[src/rtl/neopixel_pkg.sv]
// Shared constants and types for the NeoPixel double-banked pixel buffer.
// Pixel layout is {B, R, G}, one byte per channel, G in the low byte.
package neopixel_pkg;

    localparam int PIXEL_WIDTH = 24;

    typedef enum logic [1:0] {
        CH_GREEN = 2'd0,
        CH_RED   = 2'd1,
        CH_BLUE  = 2'd2,
        CH_RSVD  = 2'd3
    } channel_e;

    typedef enum logic [1:0] {
        IDLE    = 2'd0,
        FETCH   = 2'd1,
        PRESENT = 2'd2
    } state_e;

    function automatic logic [7:0] pixel_lane(input logic [PIXEL_WIDTH-1:0] px,
                                              input logic [1:0]             ch);
        case (ch)
            CH_GREEN: return px[7:0];
            CH_RED:   return px[15:8];
            CH_BLUE:  return px[23:16];
            default:  return 8'h00;
        endcase
    endfunction

endpackage

[src/rtl/neopixel_bank_ram.sv]
// One pixel bank: byte-lane synchronous write, combinational read, async clear.
// Out-of-range indices read as zero and never write.
module neopixel_bank_ram
    import neopixel_pkg::*;
#(
    parameter int PIXELS_MAX  = 3,
    parameter int PIXELS_BITS = 2
) (
    input  logic                   clk_i,
    input  logic                   rst_i,
    input  logic                   wr_en_i,
    input  logic [PIXELS_BITS-1:0] wr_idx_i,
    input  logic [1:0]             wr_lane_i,
    input  logic [7:0]             wr_data_i,
    input  logic [PIXELS_BITS-1:0] rd_idx_i,
    output logic [PIXEL_WIDTH-1:0] rd_data_o
);

    localparam logic [PIXELS_BITS:0] DEPTH = (PIXELS_BITS+1)'(PIXELS_MAX);

    logic [PIXEL_WIDTH-1:0] mem_q [PIXELS_MAX];

    always_ff @(posedge clk_i or posedge rst_i) begin
        if (rst_i) begin
            for (int i = 0; i < PIXELS_MAX; i++) begin
                mem_q[i] <= '0;
            end
        end else if (wr_en_i && ({1'b0, wr_idx_i} < DEPTH)) begin
            case (wr_lane_i)
                CH_GREEN: mem_q[wr_idx_i][7:0]   <= wr_data_i;
                CH_RED:   mem_q[wr_idx_i][15:8]  <= wr_data_i;
                CH_BLUE:  mem_q[wr_idx_i][23:16] <= wr_data_i;
                default:  ;
            endcase
        end
    end

    assign rd_data_o = ({1'b0, rd_idx_i} < DEPTH) ? mem_q[rd_idx_i] : '0;

endmodule

[src/rtl/neopixel_pixel_buffer.sv]
// Double-banked pixel store feeding the NeoPixel serializer. Host writes the back
// bank; FRAME_START swaps banks and streams the front bank pixel by pixel.
//
// state   | meaning
// IDLE    | no frame in flight, waiting for FRAME_START
// FETCH   | latch front[index] and its LAST flag into the output registers
// PRESENT | pixel offered to the serializer, waiting for PIXEL_REQ
module neopixel_pixel_buffer
    import neopixel_pkg::*;
#(
    parameter int PIXELS_MAX  = 3,
    parameter int PIXELS_BITS = 2
) (
    input  logic                   CLK_10MHZ,
    input  logic                   RESET,
    input  logic [PIXELS_BITS+1:0] BUS_ADDR,
    input  logic [7:0]             BUS_DATA_W,
    input  logic                   BUS_WRITE,
    output logic [7:0]             BUS_DATA_R,
    input  logic                   FRAME_START,
    output logic                   FRAME_BUSY,
    output logic [PIXEL_WIDTH-1:0] PIXEL_VALUE,
    output logic                   PIXEL_VALID,
    output logic                   PIXEL_LAST,
    input  logic                   PIXEL_REQ
);

    localparam logic [PIXELS_BITS:0]   DEPTH    = (PIXELS_BITS+1)'(PIXELS_MAX);
    localparam logic [PIXELS_BITS-1:0] LAST_IDX = PIXELS_BITS'(PIXELS_MAX - 1);

    state_e                 state_q, state_d;
    logic                   bank_sel_q, bank_sel_d;
    logic [PIXELS_BITS-1:0] idx_q, idx_d;
    logic [PIXEL_WIDTH-1:0] value_q, value_d;
    logic                   last_q, last_d;
    logic                   valid_q, valid_d;
    logic [7:0]             data_r_q, data_r_d;

    logic [PIXELS_BITS-1:0] addr_idx;
    logic [1:0]             addr_ch;
    logic                   addr_ok;
    logic                   wr_ok;
    logic [PIXELS_BITS-1:0] rd_idx0, rd_idx1;
    logic [PIXEL_WIDTH-1:0] rd_data0, rd_data1;
    logic [PIXEL_WIDTH-1:0] front_px, back_px;

    assign {addr_idx, addr_ch} = BUS_ADDR;
    assign addr_ok = ({1'b0, addr_idx} < DEPTH) && (addr_ch != CH_RSVD);
    assign wr_ok   = BUS_WRITE && addr_ok;

    // bank_sel names the front bank; each bank's read port serves the FSM when
    // it is front and the host readback when it is back.
    assign rd_idx0  = bank_sel_q ? addr_idx : idx_q;
    assign rd_idx1  = bank_sel_q ? idx_q    : addr_idx;
    assign front_px = bank_sel_q ? rd_data1 : rd_data0;
    assign back_px  = bank_sel_q ? rd_data0 : rd_data1;

    neopixel_bank_ram #(
        .PIXELS_MAX (PIXELS_MAX),
        .PIXELS_BITS(PIXELS_BITS)
    ) u_bank0 (
        .clk_i    (CLK_10MHZ),
        .rst_i    (RESET),
        .wr_en_i  (wr_ok && bank_sel_q),
        .wr_idx_i (addr_idx),
        .wr_lane_i(addr_ch),
        .wr_data_i(BUS_DATA_W),
        .rd_idx_i (rd_idx0),
        .rd_data_o(rd_data0)
    );

    neopixel_bank_ram #(
        .PIXELS_MAX (PIXELS_MAX),
        .PIXELS_BITS(PIXELS_BITS)
    ) u_bank1 (
        .clk_i    (CLK_10MHZ),
        .rst_i    (RESET),
        .wr_en_i  (wr_ok && !bank_sel_q),
        .wr_idx_i (addr_idx),
        .wr_lane_i(addr_ch),
        .wr_data_i(BUS_DATA_W),
        .rd_idx_i (rd_idx1),
        .rd_data_o(rd_data1)
    );

    assign data_r_d = addr_ok ? pixel_lane(back_px, addr_ch) : 8'h00;

    always_comb begin
        state_d    = state_q;
        bank_sel_d = bank_sel_q;
        idx_d      = idx_q;
        value_d    = value_q;
        last_d     = last_q;
        valid_d    = valid_q;
        case (state_q)
            IDLE: begin
                valid_d = 1'b0;
                if (FRAME_START) begin
                    bank_sel_d = !bank_sel_q;
                    idx_d      = '0;
                    state_d    = FETCH;
                end
            end
            FETCH: begin
                value_d = front_px;
                last_d  = (idx_q == LAST_IDX);
                valid_d = 1'b0;
                state_d = PRESENT;
            end
            PRESENT: begin
                // VALID rises one cycle after entering PRESENT, so a REQ in that
                // first cycle is ignored and the refill gap is two cycles.
                if (valid_q && PIXEL_REQ) begin
                    valid_d = 1'b0;
                    if (last_q) begin
                        state_d = IDLE;
                    end else begin
                        idx_d   = idx_q + 1'b1;
                        state_d = FETCH;
                    end
                end else begin
                    valid_d = 1'b1;
                end
            end
            default: begin
                state_d = IDLE;
                valid_d = 1'b0;
            end
        endcase
    end

    always_ff @(posedge CLK_10MHZ or posedge RESET) begin
        if (RESET) begin
            state_q    <= IDLE;
            bank_sel_q <= 1'b0;
            idx_q      <= '0;
            value_q    <= '0;
            last_q     <= 1'b0;
            valid_q    <= 1'b0;
            data_r_q   <= 8'h00;
        end else begin
            state_q    <= state_d;
            bank_sel_q <= bank_sel_d;
            idx_q      <= idx_d;
            value_q    <= value_d;
            last_q     <= last_d;
            valid_q    <= valid_d;
            data_r_q   <= data_r_d;
        end
    end

    assign FRAME_BUSY  = (state_q != IDLE);
    assign PIXEL_VALUE = value_q;
    assign PIXEL_VALID = valid_q;
    assign PIXEL_LAST  = last_q;
    assign BUS_DATA_R  = data_r_q;

endmodule

[config.mk]
export PLATFORM = asap7
export DESIGN_NAME = neopixel_pixel_buffer
export DESIGN_NICKNAME = d
export VERILOG_FILES = /design/src/rtl/neopixel_pkg.sv /design/src/rtl/neopixel_bank_ram.sv /design/src/rtl/neopixel_pixel_buffer.sv
export SDC_FILE = /design/constraint.sdc
export NUM_CORES = 1
export LEC_CHECK = 0
export ABC_AREA = 1
export ABC_CLOCK_PERIOD_IN_PS = 1350
export CORE_MARGIN = 1
export CORE_UTILIZATION = 25
export CORNER = TC
export DETAILED_ROUTE_END_ITERATION = 8
export DONT_BUFFER_PORTS = 1
export PLACE_DENSITY = 0.5
export REMOVE_ABC_BUFFERS = 1
export SYNTH_ARGS = -nofsm -noshare
export SYNTH_HDL_FRONTEND = slang
export SYNTH_SLANG_ARGS = --single-unit
[constraint.sdc]
# times in ps, capacitances in fF
create_clock -name CLK_10MHZ -period 1350 [get_ports CLK_10MHZ]
set_input_delay 135 -clock CLK_10MHZ [delete_from_list [all_inputs] [get_ports CLK_10MHZ]]
set_output_delay 135 -clock CLK_10MHZ [all_outputs]
set_load 2 [all_outputs]
# Word-level counts from Yosys, hierarchy flattened
# Cells that the tools add are included.
# word_totals
elab_cells	90
ff_bits	183
input_bits	17
out_inout_bits	35
# op_classes
addsub	1
mux	38
n_reduce_logical	19
order_cmp	7
bitwise	3
n_eq_ne	9
# op_table
op	n
72-bit bitwise mux	6
72-bit case mux with 3 select lines	2
24-bit two-way mux	9
24-bit demux with 2-bit select	3
24-bit binary-select mux with 2-bit select	2
8-bit case mux with 3 select lines	1
16-bit two-way mux	1
8-bit two-way mux	2
2-bit two-way mux	7
3-bit greater-or-equal comparator (second input constant)	3
2-bit inverter with 3-bit output	3
1-bit logical AND	8
2-bit inequality test (second input constant)	4
2-bit AND reduction	4
2-bit equality test (second input constant)	3
2-bit less-than comparator (second input constant)	3
2-bit case mux with 3 select lines	1
2-bit by 1-bit equality test with 1-bit output (second input constant)	2
2-bit logical NOT	2
2-bit case mux with 2 select lines	1
4-bit AND reduction	1
2-bit nonzero test	2
3-bit by 1-bit less-than comparator with 1-bit output (second input constant)	1
1-bit two-way mux	3
other kinds (3)	3

# Depth between registers and ports, before layout
# Gate-level depths: netlist of run 1.
# depth
ltp_word	9
mapped_depth	10
ltp_nobuf	8

# Cells and area by module
# Synthesis of run 1 repeated with hierarchy kept, for this count alone.
# hier_totals
hier_cells	1312
hier_area_um2	181.084
# by_module_without_submodules
module	seq_area_each_um2	area_per_inst_um2	cells_each	instances
neopixel_bank_ram	27.294	70.392	506	2
neopixel_pixel_buffer	14.784	40.299	300	1

# Worst setup path after synthesis of run 1
# OpenSTA, ideal clock, no wires.
# synth_timing
kind	input port to flip-flop
startpoint	input BUS_ADDR[0]
endpoint	register u_bank0.mem_q[23] (netlist bit)
cell_stages	9
slack_ps	986.7
setup_time_ps	26.7
path_buffers	2
t_arrival_ps	336.6
cell_sequence	INVx1 > OA21x2 > OA21x2 > NAND2x2 > INVx2 > NAND2x2 > BUFx3 > BUFx3 > OAI21x1
# synth_via
elab_chain_len	6
# synth_rtl
item	line	source
from (decl)	neopixel_pixel_buffer.sv:16	input logic [PIXELS_BITS+1:0] BUS_ADDR,
2-bit inequality test	neopixel_pixel_buffer.sv:48	assign addr_ok = ({1'b0, addr_idx} < DEPTH) && (addr_ch != CH_RSVD);
1-bit logical AND	neopixel_pixel_buffer.sv:48	
1-bit logical AND	neopixel_pixel_buffer.sv:49	assign wr_ok = BUS_WRITE && addr_ok;
1-bit logical AND	neopixel_pixel_buffer.sv:64	.wr_en_i (wr_ok && bank_sel_q),
1-bit logical AND	neopixel_bank_ram.sv:28	end else if (wr_en_i && ({1'b0, wr_idx_i} < DEPTH)) begin
2-bit AND reduction (no line)	n/a	
to (signal, indexed assignment)	neopixel_bank_ram.sv:30	CH_GREEN: mem_q[wr_idx_i][7:0] <= wr_data_i;
to (signal, indexed assignment)	neopixel_bank_ram.sv:31	CH_RED: mem_q[wr_idx_i][15:8] <= wr_data_i;
to (signal, indexed assignment)	neopixel_bank_ram.sv:32	CH_BLUE: mem_q[wr_idx_i][23:16] <= wr_data_i;
to (decl)	neopixel_bank_ram.sv:21	logic [PIXEL_WIDTH-1:0] mem_q [PIXELS_MAX];
# Several ways; a longest one is shown, not always the timed one.
# A chain may end at the register's enable or synchronous reset.

# Final worst setup path of run 1
# layout_timing
startpoint	register bank_sel_q
endpoint	register u_bank0.mem_q[41] (netlist bit)
# layout_via
elab_chain_len	3
# layout_rtl
item	line	source
from (decl)	neopixel_pixel_buffer.sv:32	logic bank_sel_q, bank_sel_d;
from (signal assigned)	neopixel_pixel_buffer.sv:143	bank_sel_q <= bank_sel_d;
1-bit logical AND	neopixel_pixel_buffer.sv:64	
1-bit logical AND	neopixel_bank_ram.sv:28	
2-bit AND reduction (no line)	n/a	
# Every way passes these cells.

==> impl_metrics.tcl, run 1 <==
set metrics [dict create \
    p_seq_frac 0.311 \
    post_route_cells_drive_above_1_share 0.105 \
    yosys_warnings 1 \
    diodes 0 \
    drc_errors 0 \
    fmax_mhz 1490 \
    cts.sinks 183 \
    crit_path_end_kind "flop" \
    finalPower_uw 873 \
    post_synth_num_cell_types 26 \
    routed_wl_um 5200 \
    grt_pass1_wl_um 7580 \
    final_cell_mix "183 x DFFASRHQNx1, 183 x TIEHIx1, 183 x OAI21x1" \
    io_buffers 0 \
    crit_arrival_ps 724 \
    critPathMaxStageDelay_ps 143 \
    dp_hpwl_um 3300 \
    skew_ps 8.00 \
    yosys_register_bits 183 \
    num_io_pins 52 \
    worstPathMaxFanout 44 \
    cts_htree_levels 4 \
    leakagePower_nw 140 \
    drtPass1Iterations 4 \
    worst_slack_ps 680 \
    synthesis.area_um2 185 \
    path_depth 7 \
    insertion_delay_ps 83 \
    cap_violations 0 \
    cts-root-buf "BUFx8" \
    p_clk_frac 0.207 \
    finalCriticalPeriod_ps 670 \
    cpMaxStageDelayCell "NAND2x2" \
    wl_per_cell_um 2.92 \
    worstPathCellList "INVx3 -> NAND2x2 -> INVx2 -> NAND2x2 -> BUFx3 -> NAND2x1 -> OAI21x1" \
    place_ws_ps 634 \
    grt_start_max_net_pins 68 \
    nets 1531 \
    synthToLayoutAreaGrowth_pct 8.91 \
    post_dp_cell_area_um2 194 \
    tns_ps 0 \
    post-place-cells 1746 \
    cts-buffers-inserted 17 \
    final_area_um2 202 \
    reg2reg_depth 7 \
    hold_path_class "in2async" \
    cpMostUsedCell "NAND2x2" \
    p_sw_uw 399 \
    synth_top_area_share 0.375 \
    switching_share 0.457 \
    synth.area.top_cells "DFFASRHQNx1 37%, OAI21x1 12%, AOI21x1 9.8%" \
    vias 13800 \
    cp.required_ps 1404 \
    die_area_um2 853 \
    p_comb_frac 0.483 \
    cts_hold_buf 0 \
    rsz0062_at_grt "false" \
    grt_pass1_vias 12100 \
    fillers 3401 \
    clock_path_buffers 2 \
    avgViaCountPerCell 7.79 \
    tightest_slew_ps 261 \
    grt-ovfl-total 0 \
    hold_viol 0 \
    ys_seq_area_frac 0.375 \
    cts_tree "built" \
    syn_avg_cell_area_um2 0.132 \
    rows 100 \
    start_util 0.252 \
    drtIter0Drc 321 \
    cp_top_family "simple AND/OR/NAND/NOR gates" \
    slew_viol_final 0 \
    start_kind "flop" \
    status "complete, no violations" \
    intPower_uw 474 \
    fp.dieW_um 29.2 \
    yosysTopAreaCell "DFFASRHQNx1" \
    post-route-period-util 0.497 \
    final_cells 1777 \
    cts_resized 0 \
    vdd_drop_max_mv 1.60 \
    utilization 0.275 \
    gp_congestion 0.549 \
    netlist_instances 1399 \
    ant_nets 0 \
    critPathKind "reg2reg" \
    grt_usage 0.0734 \
    p_per_area_nw_per_um2 4330 \
    setup_viol 0 \
    die_h_um 29.2 \
    post-cts-setup-buffer-count 0 \
    core-area_um2 733 \
    holdWs_ps 50.8 \
    slew_headroom 0.183 \
    clkTransAtPathRegs_ps 14 \
    path_buf_inv 3 \
]
-- worst reg2reg max path, stage delays in order (launching register included) --
cell         delay [ps]
DFFASRHQNx1          74
INVx3                43
NAND2x2              99
INVx2                94
NAND2x2             154
BUFx3               112
NAND2x1              51
OAI21x1              15
-- layer usage --
metal  up-vias  track usage  routed length (um)
M5           2       0.0189                 136
M4          79       0.0220                 478
M7           -            0                   0
M1        4777            -                   -
M3         778        0.136                2400
M2        8208        0.184                2190
M6           0            0                   1
-- synth_stat cells --
cell type and number:
AND2x2 34, AND2x4 1, AND3x1 31, AO21x1 177, AOI21x1 155, AOI22x1 49, BUFx2 83, BUFx3 17
BUFx4f 1, BUFx6f 3, DFFASRHQNx1 183, INVx1 134, INVx2 8, INVx3 1, NAND2x1 168, NAND2x2 8
NAND3x1 28, NOR2x1 32, NOR2x2 4, OA21x2 53, OAI21x1 183, OAI22x1 1, OR3x1 42, OR4x1 1
TIEHIx1 1, XOR2x2 1
-- path summary, 6_finish.rpt --
kind,startpoint,to,slack (ps)
max in group asynchronous,RESET,PIXEL_VALUE[3],1103
worst min register to register,PIXEL_VALUE[16],PIXEL_VALUE[16],59
worst max-delay path,bank_sel_q,u_bank0.mem_q[41],680
min in group CLK_10MHZ,PIXEL_VALUE[16],PIXEL_VALUE[16],59
worst max register to register,bank_sel_q,u_bank0.mem_q[41],680
worst min-delay path,RESET,PIXEL_VALID,51
-- state kept, by name, indices dropped and copies added, names as in the netlist --
register       cells
bank_sel_q         1
u_bank0.mem_q     72
BUS_DATA_R         8
state_q            2
PIXEL_LAST         1
PIXEL_VALUE       24
u_bank1.mem_q     72
idx_q              2
PIXEL_VALID        1
-- logic make-up after synthesis --
| family | synth area share |
|---|---|
| AOI/OAI and AO/OA | 0.365 |
| DFF | 0.375 |
| other | 0.000236 |
| xor gates and xnor gates | 0.000867 |
| and+or+nand+nor | 0.180 |
| buffers and inverters | 0.0783 |
-- cell type report --
type / count / area [um2] / share of cell area
Multi-Input combinational cell: 968 / 101 / 0.502
Sequential cell: 183 / 69.4 / 0.344
Tie cell: 183 / 8.00 / 0.0397
Tap cell: 251 / 7.32 / 0.0363
Clock buffer: 28 / 7.17 / 0.0356
Inverter: 143 / 6.44 / 0.0320
Timing Repair Buffer: 18 / 1.81 / 0.00897
Clock inverter: 3 / 0.277 / 0.00137
-- power groups by stage --
| stage | clock, mW | combinational, mW | sequential, mW |
|---|---|---|---|
| floorplan | 0 | 0.349 | 0.276 |
| global placement | 0 | 0.419 | 0.274 |
| detailed placement | 0 | 0.421 | 0.275 |
| CTS | 0.182 | 0.422 | 0.271 |
| global route | 0.187 | 0.443 | 0.276 |
| finish | 0.180 | 0.421 | 0.271 |
Note: power is estimated with default switching activity, not from simulation.
==> inputs of run 2 (changes only) <==
- ABC_CLOCK_PERIOD_IN_PS: 1350 -> 580
- PLACE_DENSITY: 0.5 -> 0.51
- clock period: 1350 -> 580 ps (I/O delays scaled with it)
==> impl_metrics.tcl, run 2 (synthesized netlist as in run 1, its figures left out) <==
set metrics [dict create \
    status "complete, no violations" \
    insertion_delay_ps 84 \
    die_area_um2 853 \
    clock_path_buffers 2 \
    start_util 0.252 \
    p_clk_frac 0.201 \
    cap_violations 0 \
    hold_path_class "in2reg" \
    hold_viol 0 \
    start_kind "flop" \
    synthToLayoutAreaGrowth_pct 9.60 \
    dp_hpwl_um 3400 \
    drc_errors 0 \
    crit_path_start "bank_sel_q" \
    diodes 0 \
    route.m3.wl_um 2600 \
    core-area_um2 733 \
    cts-root-buf "BUFx8" \
    crit_path_end_kind "flop" \
    slew_headroom 0.0924 \
    fmax_mhz 2240 \
    worstPathCellList "BUFx6f -> NAND2x2 -> INVx2 -> NAND2x2 -> BUFx6f -> NAND2x1 -> OAI21x1" \
    path_buf_inv 3 \
    top_layer "M5" \
    grt-ovfl-total 0 \
    worstPathMaxFanout 58 \
    post-route-period-util 0.770 \
    critPathKind "reg2reg" \
    crit_arrival_ps 504 \
    grt_pass1_vias 11900 \
    r2r_slack_ps 133 \
    ant_nets 0 \
    grt_pass1_wl_um 7650 \
    worst_slack_ps 133 \
    leakagePower_nw 142 \
    tightest_slew_ps 290 \
    io_buffers 0 \
    rsz0062_at_grt "false" \
    avgViaCountPerCell 7.65 \
    post-cts-setup-buffer-count 0 \
    p_seq_frac 0.311 \
    p_sw_uw 935 \
    vias 13700 \
    vdd_drop_max_mv 7.32 \
    slew_viol_final 0 \
    grt_start_max_net_pins 102 \
    cts_htree_levels 4 \
    setup_viol 0 \
    cts_resized 0 \
    switching_share 0.462 \
    die_h_um 29.2 \
    clkTransAtPathRegs_ps 13 \
    skew_ps 6.65 \
    fp.dieW_um 29.2 \
    cpMaxStageDelayCell "NAND2x2" \
    path_depth 7 \
    routed_wl_um 5240 \
    drtIter0Drc 194 \
    wl_m2_um 2100 \
    grt_usage 0.0740 \
    drtPass1Iterations 4 \
    final_cell_mix "183 x DFFASRHQNx1, 183 x TIEHIx1, 183 x OAI21x1" \
    cts.sinks 183 \
    utilization 0.277 \
    p_per_area_nw_per_um2 9980 \
    post_route_cells_drive_above_1_share 0.112 \
    num_io_pins 52 \
    wl_per_cell_um 2.93 \
    cp.required_ps 637 \
    r2r_start "bank_sel_q" \
    cp_top_family "simple AND/OR/NAND/NOR gates" \
    reg2reg_depth 7 \
    cts-buffers-inserted 17 \
    worstSetupEndpoint "u_bank1.mem_q[18]" \
    r2r-end "u_bank1.mem_q[18]" \
    critPathMaxStageDelay_ps 74 \
    finalCriticalPeriod_ps 447 \
    nets 1542 \
    gp_congestion 0.553 \
    intPower_mw 1.09 \
    rows 100 \
    place_ws_ps 153 \
    wl_m4_um 482 \
    cts_tree "built" \
    p_comb_frac 0.488 \
]
run 2: layout make-up:
class	count	area, um2
fillers	3367	531
multi-input cells	968	101
flip-flops and latches	183	69.4
tie cells	183	8.00
well taps	251	7.32
clock buffers	24	6.52
inverters	143	6.44
repair buffers	29	3.11
clock inverters	8	0.904
run 2: how the worst min path moves through the flow:
stage	from	end	slack (ps)	cells past startpoint
floorplan	PIXEL_VALUE[16]	PIXEL_VALUE[16]	56	1
CTS	BUS_DATA_W[6]	u_bank1.mem_q[54]	0.09	3
detailed placement	PIXEL_VALUE[16]	PIXEL_VALUE[16]	59	1
global placement	PIXEL_VALUE[16]	PIXEL_VALUE[16]	59	1
global route	BUS_DATA_W[2]	u_bank1.mem_q[26]	0.4	2
finish	BUS_DATA_W[2]	u_bank1.mem_q[26]	6	2
run 2: per-stage QoR:
step | total power [mW] | hold slack [ps] | area, um2 | setup TNS (ps) | cells
5_1_grt | 2.10 | 0.420 | 203 | 0 | 1789
3_5_place_dp | 1.63 | 59.2 | 195 | 0 | 1752
3_3_place_gp | 1.62 | 58.9 | 195 | 0 | 1752
2_1_floorplan | 1.45 | 55.9 | 185 | -37633 | 1477
6_report | 2.02 | 6.32 | 203 | 0 | 1789
4_1_cts | 2.03 | 0.0927 | 203 | 0 | 1789
run 2: what timing repair did:
item,in CTS,in global routing
hold buffers,5,0
endpoints found under the hold margin,37,0
endpoints found under the setup margin,0,0
run 2: metal layers:
| layer | vias to the layer above | global-route usage |
|---|---|---|
| M1 | 4800 | - |
| M6 | 0 | 0 |
| M5 | 0 | 0.0122 |
| M4 | 47 | 0.0257 |
| M2 | 8091 | 0.176 |
| M7 | - | 0 |
| M3 | 751 | 0.147 |
run 2: power by group through the flow:
| stage | combinational [mW] | clock, mW | sequential [mW] |
|---|---|---|---|
| after global routing | 1.04 | 0.426 | 0.640 |
| after global placement | 0.981 | 0 | 0.636 |
| after CTS | 0.991 | 0.413 | 0.631 |
| final | 0.988 | 0.407 | 0.630 |
| after floorplan | 0.812 | 0 | 0.642 |
| after detailed placement | 0.988 | 0 | 0.638 |
==> inputs of run 3 (changes only) <==
- ABC_CLOCK_PERIOD_IN_PS: 580 -> 420
- PLACE_DENSITY: 0.51 -> 0.5
- clock period: 580 -> 420 ps (I/O delays scaled with it)
==> impl_metrics.tcl, run 3 (synthesized netlist as in run 1, its figures left out) <==
set metrics [dict create \
    p_per_area_nw_per_um2 13700 \
    worst_slack_ps 15.0 \
    drtIter0Drc 321 \
    grt_usage 0.0768 \
    skew_ps 10.3 \
    hold_viol 0 \
    fp.dieW_um 29.2 \
    crit_arrival_ps 461 \
    synthToLayoutAreaGrowth_pct 11.1 \
    core-area_um2 733 \
    die_area_um2 853 \
    finalCriticalPeriod_ps 405 \
    final_cell_mix "183 x DFFASRHQNx1, 183 x TIEHIx1, 183 x OAI21x1" \
    diodes 0 \
    drc_errors 0 \
    start_kind "flop" \
    post-route-period-util 0.964 \
    critPathKind "reg2reg" \
    post_dp_cell_area_um2 197 \
    place_ws_ps 64.3 \
    finalPower_mw 2.81 \
    tightest_slew_ps 274 \
    clock_path_buffers 2 \
    gp_congestion 0.562 \
    cts-buffers-inserted 17 \
    final_area_um2 206 \
    cts_htree_levels 4 \
    fmax_mhz 2470 \
    clkTransAtPathRegs_ps 15 \
    cts_tree "built" \
    r2r-end "u_bank1.mem_q[9]" \
    slew_viol_final 0 \
    drtPass1Iterations 4 \
    die_h_um 29.2 \
    cts.sinks 183 \
    vdd_drop_max_mv 7.24 \
    status "complete, no violations" \
    wl_per_cell_um 3.00 \
    grt-ovfl-total 0 \
    r2r_start "bank_sel_q" \
    holdWs_ps 6.62 \
    worstPathMaxFanout 58 \
    r2r_slack_ps 15 \
    start_util 0.252 \
    slew_headroom 0.143 \
    post-cts-setup-buffer-count 0 \
    hold_path_class "in2async" \
    grt_pass1_vias 12000 \
    io_buffers 0 \
    ant_nets 0 \
    cts-root-buf "BUFx8" \
    rsz0062_at_grt "false" \
    grt_start_max_net_pins 120 \
    nets 1575 \
    leakagePower_nw 145 \
    post_route_cells_drive_above_1_share 0.130 \
    rows 100 \
    cap_violations 0 \
    dp_hpwl_um 3550 \
    setup_viol 0 \
    insertion_delay_ps 86 \
    routed_wl_um 5470 \
    crit_path_end_kind "flop" \
    grt_pass1_wl_um 7850 \
    reg2reg_depth 7 \
    num_io_pins 52 \
    cp.required_ps 476 \
    avgViaCountPerCell 7.77 \
    vias 14200 \
]
run 3: cell count changes in the layout (fill, tap and decap cells not counted), sizes merged:
cell  change
BUF      +29
INV       +4
run 3: where the power goes:
group	leakage (nW)	internal (mW)	switching, mW
Combinational	106	0.474	0.916
Sequential	29.3	0.718	0.154
Clock	10.4	0.306	0.241
Total	145	1.50	1.31
run 3: worst max path at each step:
stage / start / end / slack (ps)
2_1_floorplan: bank_sel_q / u_bank0.mem_q[10] / -511
3_3_place_gp: bank_sel_q / BUS_DATA_R[6] / 67
3_5_place_dp: bank_sel_q / BUS_DATA_R[6] / 64
4_1_cts: bank_sel_q / BUS_DATA_R[6] / 56
5_1_grt: bank_sel_q / u_bank1.mem_q[9] / 20
6_report: bank_sel_q / u_bank1.mem_q[9] / 15
run 3: area by class of cell:
cell class	count	area, um2
Fill cell	3360	528
Clock buffer	20	5.79
Multi-Input combinational cell	968	101
Clock inverter	12	1.33
Timing Repair Buffer	62	6.24
Tie cell	183	8.00
Inverter	143	6.44
Tap cell	251	7.32
Sequential cell	183	69.4
run 3: critical path, cell delays in order, from the launching register on:
cell and delay (ps):
DFFASRHQNx1 72, BUFx10 46, NAND2x2 56, INVx2 20, NAND2x2 16, BUFx10 40, NAND2x1 26, OAI21x1 13
run 3: timing repair:
item | 4_1_cts | 5_1_grt
hold endpoints to repair | 109 | 1
gates resized for setup | 0 | 0
hold buffers | 19 | 1
run 3: stage by stage:
| stage | util | cells | setup TNS, ps |
|---|---|---|---|
| after floorplan | - | 1477 | -86971 |
| after global placement | 0.269 | 1770 | 0 |
| after detailed placement | 0.269 | 1770 | 0 |
| after CTS | 0.280 | 1821 | 0 |
| after global routing | 0.280 | 1822 | 0 |
| final | 0.280 | 1822 | 0 |
run 3: metal layers:
layer / track usage / vias up / wire [um]
M1: - / 4866 / -
M2: 0.190 / 8400 / 2240
M3: 0.148 / 813 / 2630
M4: 0.0231 / 80 / 498
M5: 0.0151 / 0 / 93
M6: 0 / 0 / 0
M7: 0 / - / 0
